### config.mk
export PLATFORM = ihp-sg13g2
export DESIGN_NAME = rs_latch_bank_ctrl
export DESIGN_NICKNAME = d
export VERILOG_FILES = /design/src/rtl/rs_latch_bank_ctrl.sv
export SDC_FILE = /design/constraint.sdc
export NUM_CORES = 1
export LEC_CHECK = 0
export BUFFER_PORTS_ARGS = -buffer_cell sg13g2_buf_2
export CORE_AREA = 20 20 119 122
export DETAILED_ROUTE_END_ITERATION = 8
export DIE_AREA = 0 0 139 142
export PLACE_DENSITY_LB_ADDON = 0.12
export SYNTH_ARGS = -nofsm -noshare
export SYNTH_HDL_FRONTEND = slang
export SYNTH_SLANG_ARGS = --single-unit
export TNS_END_PERCENT = 100
### constraint.sdc
create_clock -name clk -period 1.5 [get_ports clk]
set_clock_uncertainty 0.15 [all_clocks]
set_input_delay 0.225 -clock clk [delete_from_list [all_inputs] [get_ports clk]]
set_output_delay 0.225 -clock clk [all_outputs]
set_load 0.03 [all_outputs]
### src/rtl/rs_latch_bank_ctrl.sv
// rs_latch_bank_ctrl
//   Arbitrates two requesters onto a bank of N clocked RS latch cells.
//   Each operation is a round-robin grant, a clean single-bit s or r pulse
//   of PULSE_CYC cycles, and one guard cycle with s=r=0. The q bit is read
//   back at the end of the guard cycle, then the requester is acked.
//   This block is the only driver of s_out/r_out, so s=r=1 never occurs.
//
// Ports
//   clk, rst_n         rising-edge clock, asynchronous active-low reset
//   req0/op0/idx0      requester 0: request, 1=set 0=clear, latch index
//   ack0               one-cycle completion strobe to requester 0
//   req1/op1/idx1/ack1 same for requester 1
//   s_out, r_out       set / reset lines to the latch bank
//   q_in               q read back from the latch bank
//   busy               high whenever the controller is not idle
//   err                readback mismatch or bad index, last completed op
module rs_latch_bank_ctrl #(
  parameter int N         = 8,
  parameter int IDXW      = 3,
  parameter int PULSE_CYC = 2
) (
  input  logic            clk,
  input  logic            rst_n,
  input  logic            req0,
  input  logic            op0,
  input  logic [IDXW-1:0] idx0,
  output logic            ack0,
  input  logic            req1,
  input  logic            op1,
  input  logic [IDXW-1:0] idx1,
  output logic            ack1,
  output logic [N-1:0]    s_out,
  output logic [N-1:0]    r_out,
  input  logic [N-1:0]    q_in,
  output logic            busy,
  output logic            err
);

  typedef enum logic [1:0] {IDLE, PULSE, GUARD} state_t;

  localparam logic [IDXW:0] LP_N   = (IDXW+1)'(N);
  localparam logic [N-1:0]  LP_ONE = {{(N-1){1'b0}}, 1'b1};
  localparam logic [3:0]    LP_CNT = 4'(PULSE_CYC - 1);

  state_t          r_state, w_state_nxt;
  logic            r_gnt, w_gnt_nxt;
  logic            r_op, w_op_nxt;
  logic            r_ok, w_ok_nxt;
  logic [IDXW-1:0] r_idx, w_idx_nxt;
  logic [3:0]      r_cnt, w_cnt_nxt;
  logic            r_last, w_last_nxt;
  logic [N-1:0]    r_s, w_s_nxt;
  logic [N-1:0]    r_r, w_r_nxt;
  logic            r_ack0, w_ack0_nxt;
  logic            r_ack1, w_ack1_nxt;
  logic            r_busy, w_busy_nxt;
  logic            r_err, w_err_nxt;

  logic            w_elig0, w_elig1, w_sel, w_sel_op, w_sel_ok, w_qbit;
  logic [IDXW-1:0] w_sel_idx;
  logic [N-1:0]    w_sel_hot;

  always_comb begin
    // A requester whose ack is high this cycle is still lowering req;
    // masking it here prevents a second grant of the same request.
    w_elig0   = req0 & ~r_ack0;
    w_elig1   = req1 & ~r_ack1;
    w_sel     = (w_elig0 & w_elig1) ? ~r_last : w_elig1;
    w_sel_op  = w_sel ? op1 : op0;
    w_sel_idx = w_sel ? idx1 : idx0;
    w_sel_ok  = ({1'b0, w_sel_idx} < LP_N);
    w_sel_hot = w_sel_ok ? (LP_ONE << w_sel_idx) : '0;
    w_qbit    = r_ok ? q_in[r_idx] : 1'b0;

    w_state_nxt = r_state;
    w_gnt_nxt   = r_gnt;
    w_op_nxt    = r_op;
    w_ok_nxt    = r_ok;
    w_idx_nxt   = r_idx;
    w_cnt_nxt   = r_cnt;
    w_last_nxt  = r_last;
    w_s_nxt     = '0;
    w_r_nxt     = '0;
    w_ack0_nxt  = 1'b0;
    w_ack1_nxt  = 1'b0;
    w_err_nxt   = r_err;

    unique case (r_state)
      IDLE: begin
        if (w_elig0 | w_elig1) begin
          w_state_nxt = PULSE;
          w_gnt_nxt   = w_sel;
          w_op_nxt    = w_sel_op;
          w_ok_nxt    = w_sel_ok;
          w_idx_nxt   = w_sel_idx;
          w_cnt_nxt   = LP_CNT;
          w_last_nxt  = w_sel;
          w_s_nxt     = w_sel_op ? w_sel_hot : '0;
          w_r_nxt     = w_sel_op ? '0 : w_sel_hot;
        end
      end
      PULSE: begin
        if (r_cnt == 4'd0) begin
          w_state_nxt = GUARD;
        end else begin
          // Outputs are registered, so holding the current pulse is
          // simply re-loading it until the count expires.
          w_cnt_nxt = r_cnt - 4'd1;
          w_s_nxt   = r_s;
          w_r_nxt   = r_r;
        end
      end
      GUARD: begin
        w_state_nxt = IDLE;
        w_err_nxt   = ~r_ok | (w_qbit != r_op);
        w_ack0_nxt  = ~r_gnt;
        w_ack1_nxt  = r_gnt;
      end
      default: w_state_nxt = IDLE;
    endcase

    w_busy_nxt = (w_state_nxt != IDLE);
  end

  always_ff @(posedge clk or negedge rst_n) begin
    if (!rst_n) begin
      r_state <= IDLE;
      r_gnt   <= 1'b0;
      r_op    <= 1'b0;
      r_ok    <= 1'b0;
      r_idx   <= '0;
      r_cnt   <= '0;
      r_last  <= 1'b1;
      r_s     <= '0;
      r_r     <= '0;
      r_ack0  <= 1'b0;
      r_ack1  <= 1'b0;
      r_busy  <= 1'b0;
      r_err   <= 1'b0;
    end else begin
      r_state <= w_state_nxt;
      r_gnt   <= w_gnt_nxt;
      r_op    <= w_op_nxt;
      r_ok    <= w_ok_nxt;
      r_idx   <= w_idx_nxt;
      r_cnt   <= w_cnt_nxt;
      r_last  <= w_last_nxt;
      r_s     <= w_s_nxt;
      r_r     <= w_r_nxt;
      r_ack0  <= w_ack0_nxt;
      r_ack1  <= w_ack1_nxt;
      r_busy  <= w_busy_nxt;
      r_err   <= w_err_nxt;
    end
  end

  assign s_out = r_s;
  assign r_out = r_r;
  assign ack0  = r_ack0;
  assign ack1  = r_ack1;
  assign busy  = r_busy;
  assign err   = r_err;

endmodule

### ihp-sg13g2_excerpts/config.mk
# Excerpt of ihp-sg13g2/config.mk
# The design's config.mk overrides what is set with ?=.
export DONT_USE_CELLS += \
sg13g2_lgcp_1 \
sg13g2_sighold \
sg13g2_slgcp_1 \
sg13g2_dfrbp_2
export CORE_MARGIN ?= 17.5
export PLACE_DENSITY ?= 0.65
export MIN_ROUTING_LAYER    ?= Metal2
export MAX_ROUTING_LAYER    ?= Metal5
### ihp-sg13g2_excerpts/tech.lef
# Excerpt of ihp-sg13g2/lef/sg13g2_tech.lef
LAYER Metal2
  TYPE ROUTING ;
  DIRECTION VERTICAL ;
  PITCH 0.48 ;
  WIDTH 0.20 ;
END Metal2
LAYER Metal3
  TYPE ROUTING ;
  DIRECTION HORIZONTAL ;
  PITCH 0.42 ;
  WIDTH 0.20 ;
END Metal3
LAYER Metal4
  TYPE ROUTING ;
  DIRECTION VERTICAL ;
  PITCH 0.48 ;
  WIDTH 0.20 ;
END Metal4
LAYER Metal5
  TYPE ROUTING ;
  DIRECTION HORIZONTAL ;
  PITCH 0.42 ;
  WIDTH 0.20 ;
END Metal5
# Excerpt of ihp-sg13g2/lef/sg13g2_stdcell.lef
SITE CoreSite
  CLASS CORE ;
  SIZE 0.48 BY 3.78 ;
END CoreSite
### ihp-sg13g2_excerpts/setRC.tcl
# Excerpt of ihp-sg13g2/setRC.tcl
# kohm/um and pF/um, for estimates until the routed wires are extracted.
set_layer_rc -layer Metal2 -resistance 2.53519E-03 -capacitance 1.69121E-04
set_layer_rc -layer Metal3 -resistance 1.54329E-03 -capacitance 1.82832E-04
set_layer_rc -layer Metal4 -resistance 6.31424E-04 -capacitance 1.66454E-04
set_layer_rc -layer Metal5 -resistance 6.84051E-04 -capacitance 8.57431E-05
set_wire_rc -signal -resistance 2.07259E-03 -capacitance 1.73072E-04
set_wire_rc -clock -resistance 2.48603E-03 -capacitance 1.44812E-04
### ihp-sg13g2_excerpts/cells.lib
/* Excerpt of the cell library that the flow read, with its values unchanged. Cells: for some kinds
   of gate, the type with the most instances after synthesis (run 1). It also covers part of the
   worst setup path after synthesis (run 1). Some of that path's arcs have their delay table, in
   full. Other cells, attributes and tables are omitted. */
/* ihp-sg13g2/lib/sg13g2_stdcell_typ_1p20V_25C.lib */
library (sg13g2_stdcell_typ_1p20V_25C) {
  delay_model : table_lookup;
  capacitive_load_unit (1,pf);
  leakage_power_unit : "1pW";
  time_unit : "1ns";
  voltage_unit : "1V";
  input_threshold_pct_fall : 50;
  input_threshold_pct_rise : 50;
  nom_temperature : 25;
  nom_voltage : 1.2;
  output_threshold_pct_fall : 50;
  output_threshold_pct_rise : 50;
  slew_lower_threshold_pct_fall : 20;
  slew_lower_threshold_pct_rise : 20;
  slew_upper_threshold_pct_fall : 80;
  slew_upper_threshold_pct_rise : 80;
  operating_conditions (sg13g2_stdcell_typ_1p20V_25C) {
    process : 1;
    temperature : 25;
    voltage : 1.2;
  }
  lu_table_template (TIMING_DELAY_7x7ds1) {
    variable_1 : input_net_transition;
    variable_2 : total_output_net_capacitance;
  }
  cell (sg13g2_dfrbpq_1) {
    area : 48.9888;
    cell_leakage_power : 510.516;
    pin (Q) {
      direction : "output";
      function : "IQ";
    }
    pin (CLK) {
      direction : "input";
      capacitance : 0.00276968;
    }
    pin (D) {
      direction : "input";
      capacitance : 0.00141962;
    }
    pin (RESET_B) {
      direction : "input";
      capacitance : 0.00508666;
    }
    ff (IQ,IQN) {
      clear : "RESET_B'";
      clocked_on : "CLK";
      next_state : "D";
    }
  }
  cell (sg13g2_mux2_1) {
    area : 18.144;
    cell_leakage_power : 246.339;
    pin (X) {
      direction : "output";
      function : "(!S*A0)+(S*A1)";
    }
    pin (A0) {
      direction : "input";
      capacitance : 0.00278055;
    }
    pin (A1) {
      direction : "input";
      capacitance : 0.00288461;
    }
    pin (S) {
      direction : "input";
      capacitance : 0.00505031;
    }
  }
  cell (sg13g2_nand2_1) {
    area : 7.2576;
    cell_leakage_power : 81.2456;
    pin (Y) {
      direction : "output";
      function : "!(A*B)";
    }
    pin (A) {
      direction : "input";
      capacitance : 0.00288593;
    }
    pin (B) {
      direction : "input";
      capacitance : 0.00297812;
    }
  }
  cell (sg13g2_nand2b_1) {
    area : 9.072;
    pin (Y) {
      direction : "output";
      function : "!(!A_N*B)";
      timing () {
        related_pin : "A_N";
        timing_sense : positive_unate;
        timing_type : combinational;
        cell_fall (TIMING_DELAY_7x7ds1) {
          index_1 ("0.0186, 0.0966, 0.174, 0.3294, 0.6408, 1.263, 2.5074");
          index_2 ("0.001, 0.0234, 0.039, 0.0648, 0.108, 0.18, 0.3");
          values ( \
            "0.0626503, 0.158686, 0.222765, 0.32854, 0.505194, 0.799829, 1.29049", \
            "0.0948581, 0.191487, 0.25572, 0.361616, 0.538731, 0.83314, 1.32399", \
            "0.11484, 0.211766, 0.276001, 0.381948, 0.558875, 0.853438, 1.34449", \
            "0.142651, 0.240671, 0.305152, 0.411212, 0.588038, 0.882696, 1.37386", \
            "0.179495, 0.280579, 0.34457, 0.450354, 0.627321, 0.922105, 1.41301", \
            "0.224471, 0.333789, 0.397423, 0.502937, 0.67897, 0.973889, 1.46451", \
            "0.27708, 0.403655, 0.467955, 0.573956, 0.750569, 1.04411, 1.53455" \
          );
        }
      }
    }
    pin (A_N) {
      direction : "input";
      capacitance : 0.00224218;
    }
    pin (B) {
      direction : "input";
      capacitance : 0.00302537;
    }
  }
  cell (sg13g2_nor2_1) {
    area : 7.2576;
    cell_leakage_power : 82.9235;
    pin (Y) {
      direction : "output";
      function : "!(A+B)";
    }
    pin (A) {
      direction : "input";
      capacitance : 0.00304068;
    }
    pin (B) {
      direction : "input";
      capacitance : 0.00291906;
    }
  }
  cell (sg13g2_o21ai_1) {
    area : 9.072;
    cell_leakage_power : 126.64;
    pin (Y) {
      direction : "output";
      function : "!((A1+A2)*B1)";
      timing () {
        related_pin : "A2";
        timing_sense : negative_unate;
        timing_type : combinational;
        cell_rise (TIMING_DELAY_7x7ds1) {
          index_1 ("0.0186, 0.0966, 0.174, 0.3294, 0.6408, 1.263, 2.5074");
          index_2 ("0.001, 0.0234, 0.039, 0.0648, 0.108, 0.18, 0.3");
          values ( \
            "0.0584838, 0.216364, 0.323736, 0.501108, 0.797254, 1.29094, 2.11355", \
            "0.0878974, 0.251992, 0.359716, 0.537206, 0.834034, 1.32767, 2.1505", \
            "0.108542, 0.286795, 0.394957, 0.572486, 0.869307, 1.3633, 2.186", \
            "0.138326, 0.351492, 0.466028, 0.646014, 0.942668, 1.43697, 2.25916", \
            "0.182284, 0.454787, 0.590403, 0.787454, 1.09313, 1.58775, 2.4096", \
            "0.246029, 0.602823, 0.773941, 1.01491, 1.36082, 1.8818, 2.7062", \
            "0.341258, 0.812032, 1.03885, 1.34698, 1.78162, 2.39048, 3.28783" \
          );
        }
      }
    }
    pin (A1) {
      direction : "input";
      capacitance : 0.00337155;
    }
    pin (A2) {
      direction : "input";
      capacitance : 0.0033406;
    }
    pin (B1) {
      direction : "input";
      capacitance : 0.00320963;
    }
  }
  cell (sg13g2_or3_2) {
    area : 14.5152;
    pin (X) {
      direction : "output";
      function : "(A+B+C)";
      timing () {
        related_pin : "C";
        timing_sense : positive_unate;
        timing_type : combinational;
        cell_fall (TIMING_DELAY_7x7ds1) {
          index_1 ("0.0186, 0.0966, 0.174, 0.3294, 0.6408, 1.263, 2.5074");
          index_2 ("0.001, 0.0468, 0.078, 0.1296, 0.216, 0.36, 0.6");
          values ( \
            "0.14715, 0.238257, 0.279294, 0.340483, 0.438591, 0.598889, 0.86539", \
            "0.176926, 0.267841, 0.309214, 0.370601, 0.46869, 0.629068, 0.895195", \
            "0.204113, 0.29589, 0.336976, 0.398735, 0.496968, 0.657509, 0.925375", \
            "0.248011, 0.342316, 0.383738, 0.445965, 0.544819, 0.705832, 0.972236", \
            "0.312144, 0.412089, 0.45431, 0.516736, 0.615186, 0.776284, 1.04263", \
            "0.394661, 0.50913, 0.552469, 0.617019, 0.712587, 0.872706, 1.13856", \
            "0.506949, 0.639821, 0.688314, 0.752884, 0.856087, 1.0158, 1.28081" \
          );
        }
      }
    }
    pin (A) {
      direction : "input";
      capacitance : 0.00258569;
    }
    pin (B) {
      direction : "input";
      capacitance : 0.00252154;
    }
    pin (C) {
      direction : "input";
      capacitance : 0.00239671;
    }
  }
}
* Yosys cells after proc, flatten, opt, wreduce, memory -nomap -nowiden
Index checks and enable logic that the tools add are counted.
Cells by class: add/sub/neg operators 1, $lt $le $gt $ge 1, equality and inequality tests 6, shift operators 1, mux-type cells 21, bitwise logic cells 10, reduce and logical (&&, ||, !) cells 6
Operators by type and width (number):
- $mux W8 | 5
- $pmux W8 S2 | 2
- $mux W4 | 2
- $pmux W4 S2 | 1
- $shl A1 B3 Y8 const A | 1
- $mux W1 | 6
- $ne A2 B2 Y1 const B | 3
- $not A1 Y1 | 5
- $logic_not A4 Y1 | 1
- $lt A3 B4 Y1 const B | 1
- $mux W2 | 2
- $pmux W2 S2 | 1
- $reduce_bool A2 Y1 | 2
- $sub A4 B1 Y4 const B | 1
- $and A1 B1 Y1 | 3
- $bmux W1 S3 | 1
- $mux W3 | 1
- $reduce_and A3 Y1 | 1
- $eq A2 B1 Y1 const B | 1
- $eq A2 B2 Y1 const B | 1
- $logic_not A2 Y1 | 1
- $or A1 B1 Y1 | 2
- $reduce_and A2 Y1 | 1
- $ne A1 B1 Y1 | 1
Word-level totals: register bits 33, input port bits 20, output and inout bits 20, word-level logic and storage cells 59

* Depth between registers and ports, before layout
Gate-level depths: netlist (run 1).
depth after elaboration 9, depth in mapped cells 6, mapped depth without buffers 5

* Worst setup path before layout (run 1)
No wires, ideal clock.
path kind reg2reg, start reg r_ack1 (netlist: ack1), end reg r_r[1] (netlist: r_out[1]), library setup time 128 ps, arrival 883 ps, required time 1222 ps, path slack 339 ps, cell stages (with the launch flop) 6, buffers on the path 0, clock period less this slack 1161 ps, cells stage by stage dfrbpq_1 > nand2b_1 > a21o_2 > or3_2 > a21o_1 > o21ai_1
Between the ends: longest elaborated chain between the ends 9, elaborated cells on any way between the ends 11, classes of those cells 1 x shift; 6 x mux; 4 x bitwise
Ends and longest elaborated chain:
- start: declaration | RTL line 55 | logic r_ack1, w_ack1_nxt;
- start signal: assignment | RTL line 151 | r_ack1 <= w_ack1_nxt;
- $not A1 Y1 * | RTL line 67 | w_elig1 = req1 & ~r_ack1;
- $and A1 B1 Y1 * | RTL line 67
- $and A1 B1 Y1 | RTL line 68 | w_sel = (w_elig0 & w_elig1) ? ~r_last : w_elig1;
- $mux W1 | RTL line 68
- $mux W3 | RTL line 70 | w_sel_idx = w_sel ? idx1 : idx0;
- $shl A1 B3 Y8 | RTL line 72 | w_sel_hot = w_sel_ok ? (LP_ONE << w_sel_idx) : '0;
- $mux W8 | RTL line 99 | w_r_nxt = w_sel_op ? '0 : w_sel_hot;
- $mux W8 * | RTL line 90 | if (w_elig0 | w_elig1) begin
- $pmux W8 S2 * | RTL line 88 | unique case (r_state)
- end signal: assignment | RTL line 149 | r_r <= w_r_nxt;
- end: declaration | RTL line 53 | logic [N-1:0] r_r, w_r_nxt;
Mark *: on every way between the ends. The rest lies on a longest branch, timed or not. A chain may end at the register's enable or synchronous reset.

* Worst setup path in the final report (run 1)
start reg r_ack1 (netlist: ack1), end reg r_r[7] (netlist: r_out[7])
The elaborated chain is that of the path after synthesis.

* Cells and area after synthesis (run 1), for the excerpt's cell types
Instances and area:
- dfrbpq_1 | number 33, area 1616.6 µm²
- o21ai_1 | number 21, area 190.5 µm²
- nand2_1 | number 18, area 130.6 µm²
- mux2_1 | number 9, area 163.3 µm²
- nor2_1 | number 7, area 50.8 µm²
- nand2b_1 | number 3, area 27.2 µm²
- or3_2 | number 1, area 14.5 µm²
- types not in the excerpt (21) | number 55, area 636.9 µm²
- all cells | number 147, area 2830.5 µm²

* Worst setup path after synthesis (run 1), arc by arc
No wires, ideal clock.
Start of the path: path kind reg2reg, launch clock arrival 0.0000 ns
Arc by arc:
- dfrbpq_1 | arc CLK->Q, edge in and out rise->fall, input transition 0.0000 ns, load 0.0351 pF, arc delay 0.2260 ns, arrival at the output 0.2260 ns
- nand2b_1 | arc A_N->Y, edge in and out fall->fall, input transition 0.1134 ns, load 0.0082 pF, arc delay 0.1303 ns, arrival at the output 0.3562 ns
- a21o_2 | arc B1->X, edge in and out fall->fall, input transition 0.0634 ns, load 0.0136 pF, arc delay 0.1567 ns, arrival at the output 0.5129 ns
- or3_2 | arc C->X, edge in and out fall->fall, input transition 0.0467 ns, load 0.0027 pF, arc delay 0.1613 ns, arrival at the output 0.6742 ns
- a21o_1 | arc A1->X, edge in and out fall->fall, input transition 0.0405 ns, load 0.0126 pF, arc delay 0.1335 ns, arrival at the output 0.8077 ns
- o21ai_1 | arc A2->Y, edge in and out fall->rise, input transition 0.0554 ns, load 0.0014 pF, arc delay 0.0753 ns, arrival at the output 0.8830 ns
End of the path: arrival 0.8830 ns, required time 1.2222 ns, path slack 0.3392 ns

==> results of run 1 <==
-- power by group through the flow --
stage	sequential (mW)	clock, mW	combinational [mW]
2_1_floorplan	1.61	0	0.493
5_1_grt	1.56	0.505	0.817
3_3_place_gp	1.56	0	0.734
3_5_place_dp	1.56	0	0.743
4_1_cts	1.55	0.468	0.747
6_report	1.54	0.451	0.732
-- final cells by class --
type | count | area share (%)
Timing Repair Buffer | 54 | 13.7
Sequential cell | 33 | 47.5
Inverter | 3 | 0.480
Multi-Input combinational cell | 106 | 33.3
Clock inverter | 7 | 1.12
Clock buffer | 9 | 3.84
-- Yosys cell counts (2+ instances only) --
library cell	n	area, um2
a21oi_1	5	45.4
buf_2	2	18.1
dfrbpq_1	33	1620
and2_1	3	27.2
nand2b_1	3	27.2
nor2_1	7	50.8
nand3b_1	4	50.8
inv_1	3	16.3
a21o_1	6	76.2
mux4_1	2	76.2
or3_1	2	25.4
nor2b_1	5	45.4
and3_1	2	25.4
nand3_1	6	54.4
nor3_1	6	54.4
nand2_1	18	131
mux2_1	9	163
o21ai_1	21	191
-- per-stage QoR --
stage,hold slack (ns),instance area [um2]
2_1_floorplan,0.0865,2830
3_3_place_gp,0.110,3230
3_5_place_dp,0.120,3230
4_1_cts,0.0720,3400
5_1_grt,0.0613,3400
6_report,0.0756,3400
-- flip-flops by register name, summed over array words and instances (netlist names), 2 cells and up --
signal and flops:
r_cnt 4, r_state 2, r_out 8, s_out 8
r_idx 3
-- routing by layer --
| layer | routed length [um] | track usage (%) | share of wire (%) | vias to the layer above |
|---|---|---|---|---|
| Metal1 | - | - | - | 669 |
| Metal2 | 3270 | 11.6 | 56 | 562 |
| Metal4 | 76 | 0 | 1.3 | 0 |
| Metal3 | 2490 | 6.44 | 43 | 15 |
| Metal5 | 0 | 0 | 0 | - |
-- how the worst max path moves through the flow --
stage               slack (ns)  cells after the start              endpoint
floorplan                 0.34                      5  r_out[1]$_DFFE_PN0P_
global placement          0.12                      7  r_out[1]$_DFFE_PN0P_
detailed placement        0.13                      7  r_out[1]$_DFFE_PN0P_
CTS                       0.22                      6  r_out[7]$_DFFE_PN0P_
global route              0.13                      6  r_out[1]$_DFFE_PN0P_
finish                    0.22                      6  r_out[7]$_DFFE_PN0P_
-- cell usage in the layout (no fill, tap or decap), types with 3 or more instances in the layout --
cell      instances
a21o_1            6
a21oi_1           5
and2_1            3
buf_1            13
buf_2            41
buf_4             9
dfrbpq_1         33
inv_1            10
mux2_1            9
nand2_1          18
nand2b_1          3
nand3_1           6
nand3b_1          4
nor2_1            7
nor2b_1           5
nor3_1            6
o21ai_1          21
-- kinds of logic (layout without fill, tap and decap cells) --
logic type             Yosys count  after routing  synth area share (%)
XOR/XNOR                         1              1                 0.513
multiplexers                    11             11                  8.46
AND/OR/NAND/NOR                 60             60                  19.0
flip-flops                      33             33                  57.1
buffers and inverters            8             73                  2.82
AO/OA/AOI/OAI                   34             34                  12.1
==> results_dict.tcl, run 1 <==
set metrics [dict create \
    status "finished clean" \
    area_growth_pct 20.2 \
    syn_avg_cell_area_um2 19.3 \
    arrival_ns 1.21 \
    clock_sinks 33 \
    cts_tree "built" \
    slew-limit-headroom_pct 90.1 \
    antenna_found_initial 0 \
    crit_path_max_incr_delay_ns 0.19 \
    placed_cells 196 \
    critical_path.top_delay_family "compound AO/OA/AOI/OAI gates" \
    critPathBufInv 1 \
    syn_area_um2 2830 \
    maxCapViolCount 0 \
    clockBufferDepth 2 \
    cts_setup_buffers 0 \
    root_buffer "buf_4" \
    n_antenna_cell 0 \
    drt_iter0_drc 50 \
    multi_input_area_um2 1130 \
    syn-instance-count 147 \
    dr.pass1.iters 4 \
    syn_nets 167 \
    ys_seq_area_share_pct 57.1 \
    slowest_stage "dfrbpq_1" \
    p_sw_uw 695 \
    critical_path.startpoint_type "flop" \
    ff2ff_setup_slack_ns 0.22 \
    finalPower_mw 2.73 \
    slew_viol_final 0 \
    synth_seq_cells 33 \
    crit_chain "nand2b_1 > a21oi_2 > buf_1 > nand3b_1 > a21o_1 > o21ai_1" \
    crit_start "ack1$_DFF_PN0_" \
    max_freq_ghz 0.784 \
    final_util_pct 35.2 \
    grt_pass1_vias 1285 \
    taps 0 \
    setup-tns-final_ns 0 \
    final_cells 212 \
    post-route-period-util_pct 85.0 \
    synth.distinct_cells 28 \
    drv_fanout 0 \
    p_per_area_nw_per_um2 802 \
    wl_per_cell_um 27.5 \
    nets 227 \
    post-dp-hpwl_um 4630 \
    cp_max_fo 7 \
    portBuffers 39 \
    ys.flop_type "dfrbpq_1" \
    period_needed_ns 1.28 \
    finalHoldViolCount 0 \
    clkPwrFrac_pct 16.6 \
    combPwrFrac_pct 26.8 \
    setup_violations 0 \
    overflow 0 \
    core_area_um2 9670 \
    grt_first_pass_wirelength_um 8990 \
    r2r-end "r_out[7]$_DFFE_PN0P_" \
    via_count 1246 \
    switching_share_pct 25.5 \
    cts_hold_buf 0 \
    htree_num_levels 3 \
    ios 40 \
    grt_start_max_net_pins 9 \
    clock_latency_ns 0.23 \
    wl_um 5840 \
    ir_drop_v 0.00429 \
    required_ns 1.44 \
    ys_warn_count 1 \
    seq_power_share_pct 56.6 \
    die_height_um 142 \
    cts_made_buffers 9 \
    via_per_inst 5.88 \
    p_leak_nw 405 \
    cts_resized 0 \
    die_x_um 139 \
    crit_path_end_kind "flop" \
    fp-row-count 26 \
    worstRegToRegCells 6 \
    cts.clk_slew.worst_paths_ns 0.04 \
    reg2reg_from "ack1$_DFF_PN0_" \
    crit_type "reg -> reg" \
    tightest_slew_ns 0.249 \
    fillers 642 \
    rsz0062_at_grt "false" \
    ff_latch_area_um2 1620 \
    die_area_um2 19700 \
    drcViolationCount 0 \
    setup_ws_ns 0.225 \
    p_int_mw 2.03 \
    place_congestion 0.519 \
    antenna_left 0 \
    pre_cts_ws_ns 0.129 \
    start_util_pct 29.3 \
    grt_util_all_layers_pct 4.34 \
    drive_gt1_share_pct 25.9 \
    hold_class "in -> async" \
]
Note: power is estimated with default switching activity, not from simulation.
==> run 2: changes to the inputs <==
--- a/config.mk
+++ b/config.mk
@@ -9,7 +9,7 @@
 export CORE_AREA = 20 20 119 122
 export DETAILED_ROUTE_END_ITERATION = 8
 export DIE_AREA = 0 0 139 142
-export PLACE_DENSITY_LB_ADDON = 0.12
+export SETUP_SLACK_MARGIN = 0.15
 export SYNTH_ARGS = -nofsm -noshare
 export SYNTH_HDL_FRONTEND = slang
 export SYNTH_SLANG_ARGS = --single-unit
==> results_dict.tcl, run 2 (synthesis results as in run 1) <==
set metrics [dict create \
    n_antenna_cell 0 \
    crit_path_max_incr_delay_ns 0.18 \
    cts_setup_buffers 0 \
    root_buffer "buf_4" \
    die_height_um 142 \
    setup-tns-final_ns 0 \
    drt_iter0_drc 73 \
    ir_drop_v 0.00273 \
    clkPwrFrac_pct 16.5 \
    grt_first_pass_wirelength_um 8400 \
    taps 0 \
    final_cell_area_um2 3410 \
    clock_latency_ns 0.22 \
    setup_ws_ns 0.247 \
    fillers 618 \
    drcViolationCount 0 \
    worstRegToRegCells 6 \
    final_util_pct 35.3 \
    post-route-period-util_pct 83.5 \
    cts_hold_buf 0 \
    p_leak_nw 408 \
    cts_tree "built" \
    via_per_inst 5.89 \
    grt_util_all_layers_pct 4.00 \
    start_util_pct 29.3 \
    nets 226 \
    drv_fanout 0 \
    clock_sinks 33 \
    pre_cts_ws_ns 0.152 \
    seq_power_share_pct 56.6 \
    dr.pass1.iters 4 \
    place_congestion 0.500 \
    htree_num_levels 3 \
    p_sw_uw 688 \
    switching_share_pct 25.2 \
    crit_path_end_kind "flop" \
    antenna_left 0 \
    finalHoldViolCount 0 \
    wl_per_cell_um 26.0 \
    rsz0062_at_grt "false" \
    ios 40 \
    post-dp-hpwl_um 4380 \
    grt_start_max_net_pins 9 \
    overflow 0 \
    status "finished clean" \
    period_needed_ns 1.25 \
    required_ns 1.44 \
    reg2reg_from "ack0$_DFF_PN0_" \
    ff2ff_setup_slack_ns 0.25 \
    area_growth_pct 20.6 \
    slowest_stage "dfrbpq_1" \
    grt_pass1_vias 1287 \
    cts_resized 0 \
    drive_gt1_share_pct 27.0 \
    max_freq_ghz 0.798 \
    die_x_um 139 \
    wl_um 5490 \
    drt-metal2-wl_um 3060 \
    cts.clk_slew.worst_paths_ns 0.04 \
    hold_class "in -> async" \
    multi_input_area_um2 1150 \
    portBuffers 39 \
    p_per_area_nw_per_um2 799 \
    layout_commonest_cell "buf_2" \
    core_area_um2 9670 \
    clockBufferDepth 2 \
    tightest_slew_ns 0.215 \
    crit_start "ack0$_DFF_PN0_" \
    critical_path.startpoint_type "flop" \
    slew_viol_final 0 \
    p_int_mw 2.04 \
    fp-row-count 26 \
    die_area_um2 19700 \
    antenna_found_initial 0 \
    cp_max_fo 7 \
    arrival_ns 1.19 \
    ff_latch_area_um2 1620 \
    maxCapViolCount 0 \
    final_cell_mix "buf_2 (40), dfrbpq_1 (33), o21ai_1 (21), nand2_1 (18), buf_1 (12)" \
    r2r-end "s_out[7]$_DFFE_PN0P_" \
    crit_type "reg -> reg" \
    combPwrFrac_pct 26.9 \
    setup_violations 0 \
    endpoint "s_out[7]$_DFFE_PN0P_" \
    wl_metal3_um 2360 \
    crit_chain "nor2b_2 > a21o_2 > buf_1 > nand3_1 > and2_1 > o21ai_1" \
    place_area_um2 3230 \
    metal4WireLength_um 52 \
    slew-limit-headroom_pct 91.4 \
    via_count 1242 \
    cts_made_buffers 9 \
]
[run 2: area by class of cell]
type                            count  area share (%)
Clock buffer                        9            3.83
Sequential cell                    33            47.4
Timing Repair Buffer               53            13.6
Multi-Input combinational cell    106            33.6
Clock inverter                      7            1.12
Inverter                            3           0.478
[run 2: worst min path at each step]
stage               depth (start not counted)  slack, ns                   end              start
global placement                            1        0.1        ack0$_DFF_PN0_  r_gnt$_DFFE_PN0P_
floorplan                                   1       0.09        ack0$_DFF_PN0_  r_gnt$_DFFE_PN0P_
global route                                1       0.10  r_out[0]$_DFFE_PN0P_              rst_n
detailed placement                          1       0.11        ack0$_DFF_PN0_  r_gnt$_DFFE_PN0P_
CTS                                         1       0.11  r_out[0]$_DFFE_PN0P_              rst_n
finish                                      1       0.11  r_out[0]$_DFFE_PN0P_              rst_n
[run 2: power groups by stage]
stage | Combinational, mW | Clock (mW) | Sequential (mW)
after CTS | 0.742 | 0.460 | 1.55
after floorplan | 0.493 | 0 | 1.61
after detailed placement | 0.737 | 0 | 1.56
after global placement | 0.731 | 0 | 1.56
final | 0.734 | 0.449 | 1.54
after global routing | 0.809 | 0.501 | 1.56
[run 2: per-stage QoR]
stage               power (mW)  hold slack [ns]  instances
floorplan                 2.10           0.0865        147
global placement          2.29           0.0973        195
detailed placement        2.30            0.109        195
CTS                       2.75            0.109        211
global route              2.87            0.101        211
finish                    2.73            0.105        211
[run 2: critical path, delay by kind of cell, from the launching register on]
kind / cells / cell delay (ns)
flops: 1 / 0.18
compound gates: 2 / 0.28
buf+inv: 1 / 0.17
simple gates: 3 / 0.33
[run 2: per-layer routing]
layer | GRT usage [%] | vias up | part of all wire (%)
Metal1 | - | 665 | -
Metal2 | 10.4 | 564 | 56
Metal3 | 6.15 | 11 | 43
Metal4 | 0 | 2 | 0.95
Metal5 | 0 | - | 0.36
==> run 3: changes to the inputs <==
==> constraint.sdc (replaced) <==
create_clock -name clk -period 1.25 [get_ports clk]
set_clock_uncertainty 0.15 [all_clocks]
set_input_delay 0.1875 -clock clk [delete_from_list [all_inputs] [get_ports clk]]
set_output_delay 0.1875 -clock clk [all_outputs]
set_load 0.03 [all_outputs]
==> results_dict.tcl, run 3 (synthesis results as in run 1) <==
set metrics [dict create \
    portBuffers 39 \
    arrival_ns 1.13 \
    grt_start_max_net_pins 9 \
    final_cell_mix "buf_2 (50), dfrbpq_1 (30), o21ai_1 (21), nand2_1 (18), buf_1 (14)" \
    root_buffer "buf_4" \
    required_ns 1.21 \
    drv_fanout 0 \
    period_needed_ns 1.17 \
    post-dp-hpwl_um 4360 \
    clockBufferDepth 2 \
    p_sw_uw 878 \
    ff2ff_setup_slack_ns 0.08 \
    fin_hold_ws_ns 0.0522 \
    slew_viol_final 0 \
    die_x_um 139 \
    ios 40 \
    core_area_um2 9670 \
    grt_pass1_vias 1372 \
    max_freq_ghz 0.856 \
    grt_first_pass_wirelength_um 8890 \
    via_per_inst 5.92 \
    final_cells 224 \
    drive_gt1_share_pct 35.7 \
    wl_per_cell_um 26.4 \
    setup_violations 0 \
    worstRegToRegCells 6 \
    dr.pass1.iters 4 \
    nets 239 \
    antenna_found_initial 0 \
    ir_drop_v 0.00589 \
    clkPwrFrac_pct 16.0 \
    post-route-period-util_pct 93.5 \
    place_congestion 0.498 \
    clock_latency_ns 0.23 \
    cts_hold_buf 0 \
    clock_sinks 33 \
    antenna_left 0 \
    maxCapViolCount 0 \
    grt_util_all_layers_pct 4.26 \
    rsz0062_at_grt "true" \
    die_height_um 142 \
    p_leak_nw 400 \
    wl_um 5920 \
    cts_made_buffers 9 \
    taps 0 \
    htree_num_levels 3 \
    hold_class "in -> async" \
    switching_share_pct 25.7 \
    crit_start "ack1$_DFF_PN0_" \
    layout_commonest_cell "buf_2" \
    cts.clk_slew.worst_paths_ns 0.04 \
    die_area_um2 19700 \
    via_count 1325 \
    reg2reg_from "ack1$_DFF_PN0_" \
    slew-limit-headroom_pct 91.1 \
    critical_path.startpoint_type "flop" \
    seq_power_share_pct 54.5 \
    overflow 0 \
    area_growth_pct 26.7 \
    n_antenna_cell 0 \
    crit_type "reg -> reg" \
    status "finished clean" \
    cp_max_fo 7 \
    crit_path_end_kind "flop" \
    fp-row-count 26 \
    start_util_pct 29.3 \
    combPwrFrac_pct 29.5 \
    p_per_area_nw_per_um2 951 \
    placed_cells 197 \
    finalHoldViolCount 0 \
    drcViolationCount 0 \
    tightest_slew_ns 0.222 \
    p_int_mw 2.53 \
    cts_tree "built" \
    drt_iter0_drc 68 \
]
[run 3: changes by cell type in the layout (fill, tap and decap cells not counted), moves of 2 or more]
cell	previous run	this run
a21o_2	1	4
dfrbpq_1	33	30
a21o_1	6	3
dfrbpq_2	0	3
buf_1	12	14
buf_2	40	50
nor3_1	5	2
nor3_2	1	4
[run 3: metrics by stage]
stage	util (%)	setup TNS (ns)	power, mW	setup WS, ns	area [um2]
6_report	37.1	0	3.41	0.0812	3590
5_1_grt	37.1	0	3.56	0.0263	3590
4_1_cts	36.6	0	3.40	0.0880	3540
3_5_place_dp	33.8	-0.00472	2.79	-0.00472	3270
3_3_place_gp	33.8	0	2.78	0.0245	3270
2_1_floorplan	-	0	2.52	0.129	2830
[run 3: repair_timing]
item / in CTS / in global routing
resized for setup: 11 / 10
pin swaps: 8 / 18
setup buffers: 9 / 2
endpoints found under the setup margin: 18 / 25
[run 3: layout make-up]
type,instances,area [um2]
Clock buffer,9,131
Clock inverter,7,38.1
Fill cell,614,6090
Inverter,3,16.3
Multi-Input combinational cell,106,1180
Sequential cell,33,1620
Timing Repair Buffer,66,593
[run 3: metal layers]
| layer | vias to the layer above | wire length, um | track usage (%) |
|---|---|---|---|
| Metal5 | - | 0 | 0 |
| Metal4 | 0 | 57 | 0 |
| Metal1 | 693 | - | - |
| Metal2 | 614 | 3520 | 12.5 |
| Metal3 | 18 | 2330 | 5.53 |
[run 3: worst paths after layout]
check                                        to
min in group clk                 ack0$_DFF_PN0_
setup / recovery           r_idx[2]$_DFFE_PN0P_
hold reg to reg                  ack0$_DFF_PN0_
max in group asynchronous  r_out[6]$_DFFE_PN0P_
hold / removal             r_idx[1]$_DFFE_PN0P_
setup reg to reg           r_idx[2]$_DFFE_PN0P_
[run 3: critical path: stages, from the launching register on]
cell,delay [ns]
dfrbpq_2,0.19
nand2b_1,0.10
a21oi_2,0.16
buf_2,0.12
buf_1,0.07
mux2_1,0.16
mux2_1,0.11
[run 3: power by group through the flow]
stage          registers [mW]  logic [mW]  clock network, mW
6_report                 1.86        1.01              0.547
3_3_place_gp             1.87       0.909                  0
3_5_place_dp             1.88       0.917                  0
5_1_grt                  1.88        1.08              0.601
2_1_floorplan            1.93       0.591                  0
4_1_cts                  1.86       0.977              0.562
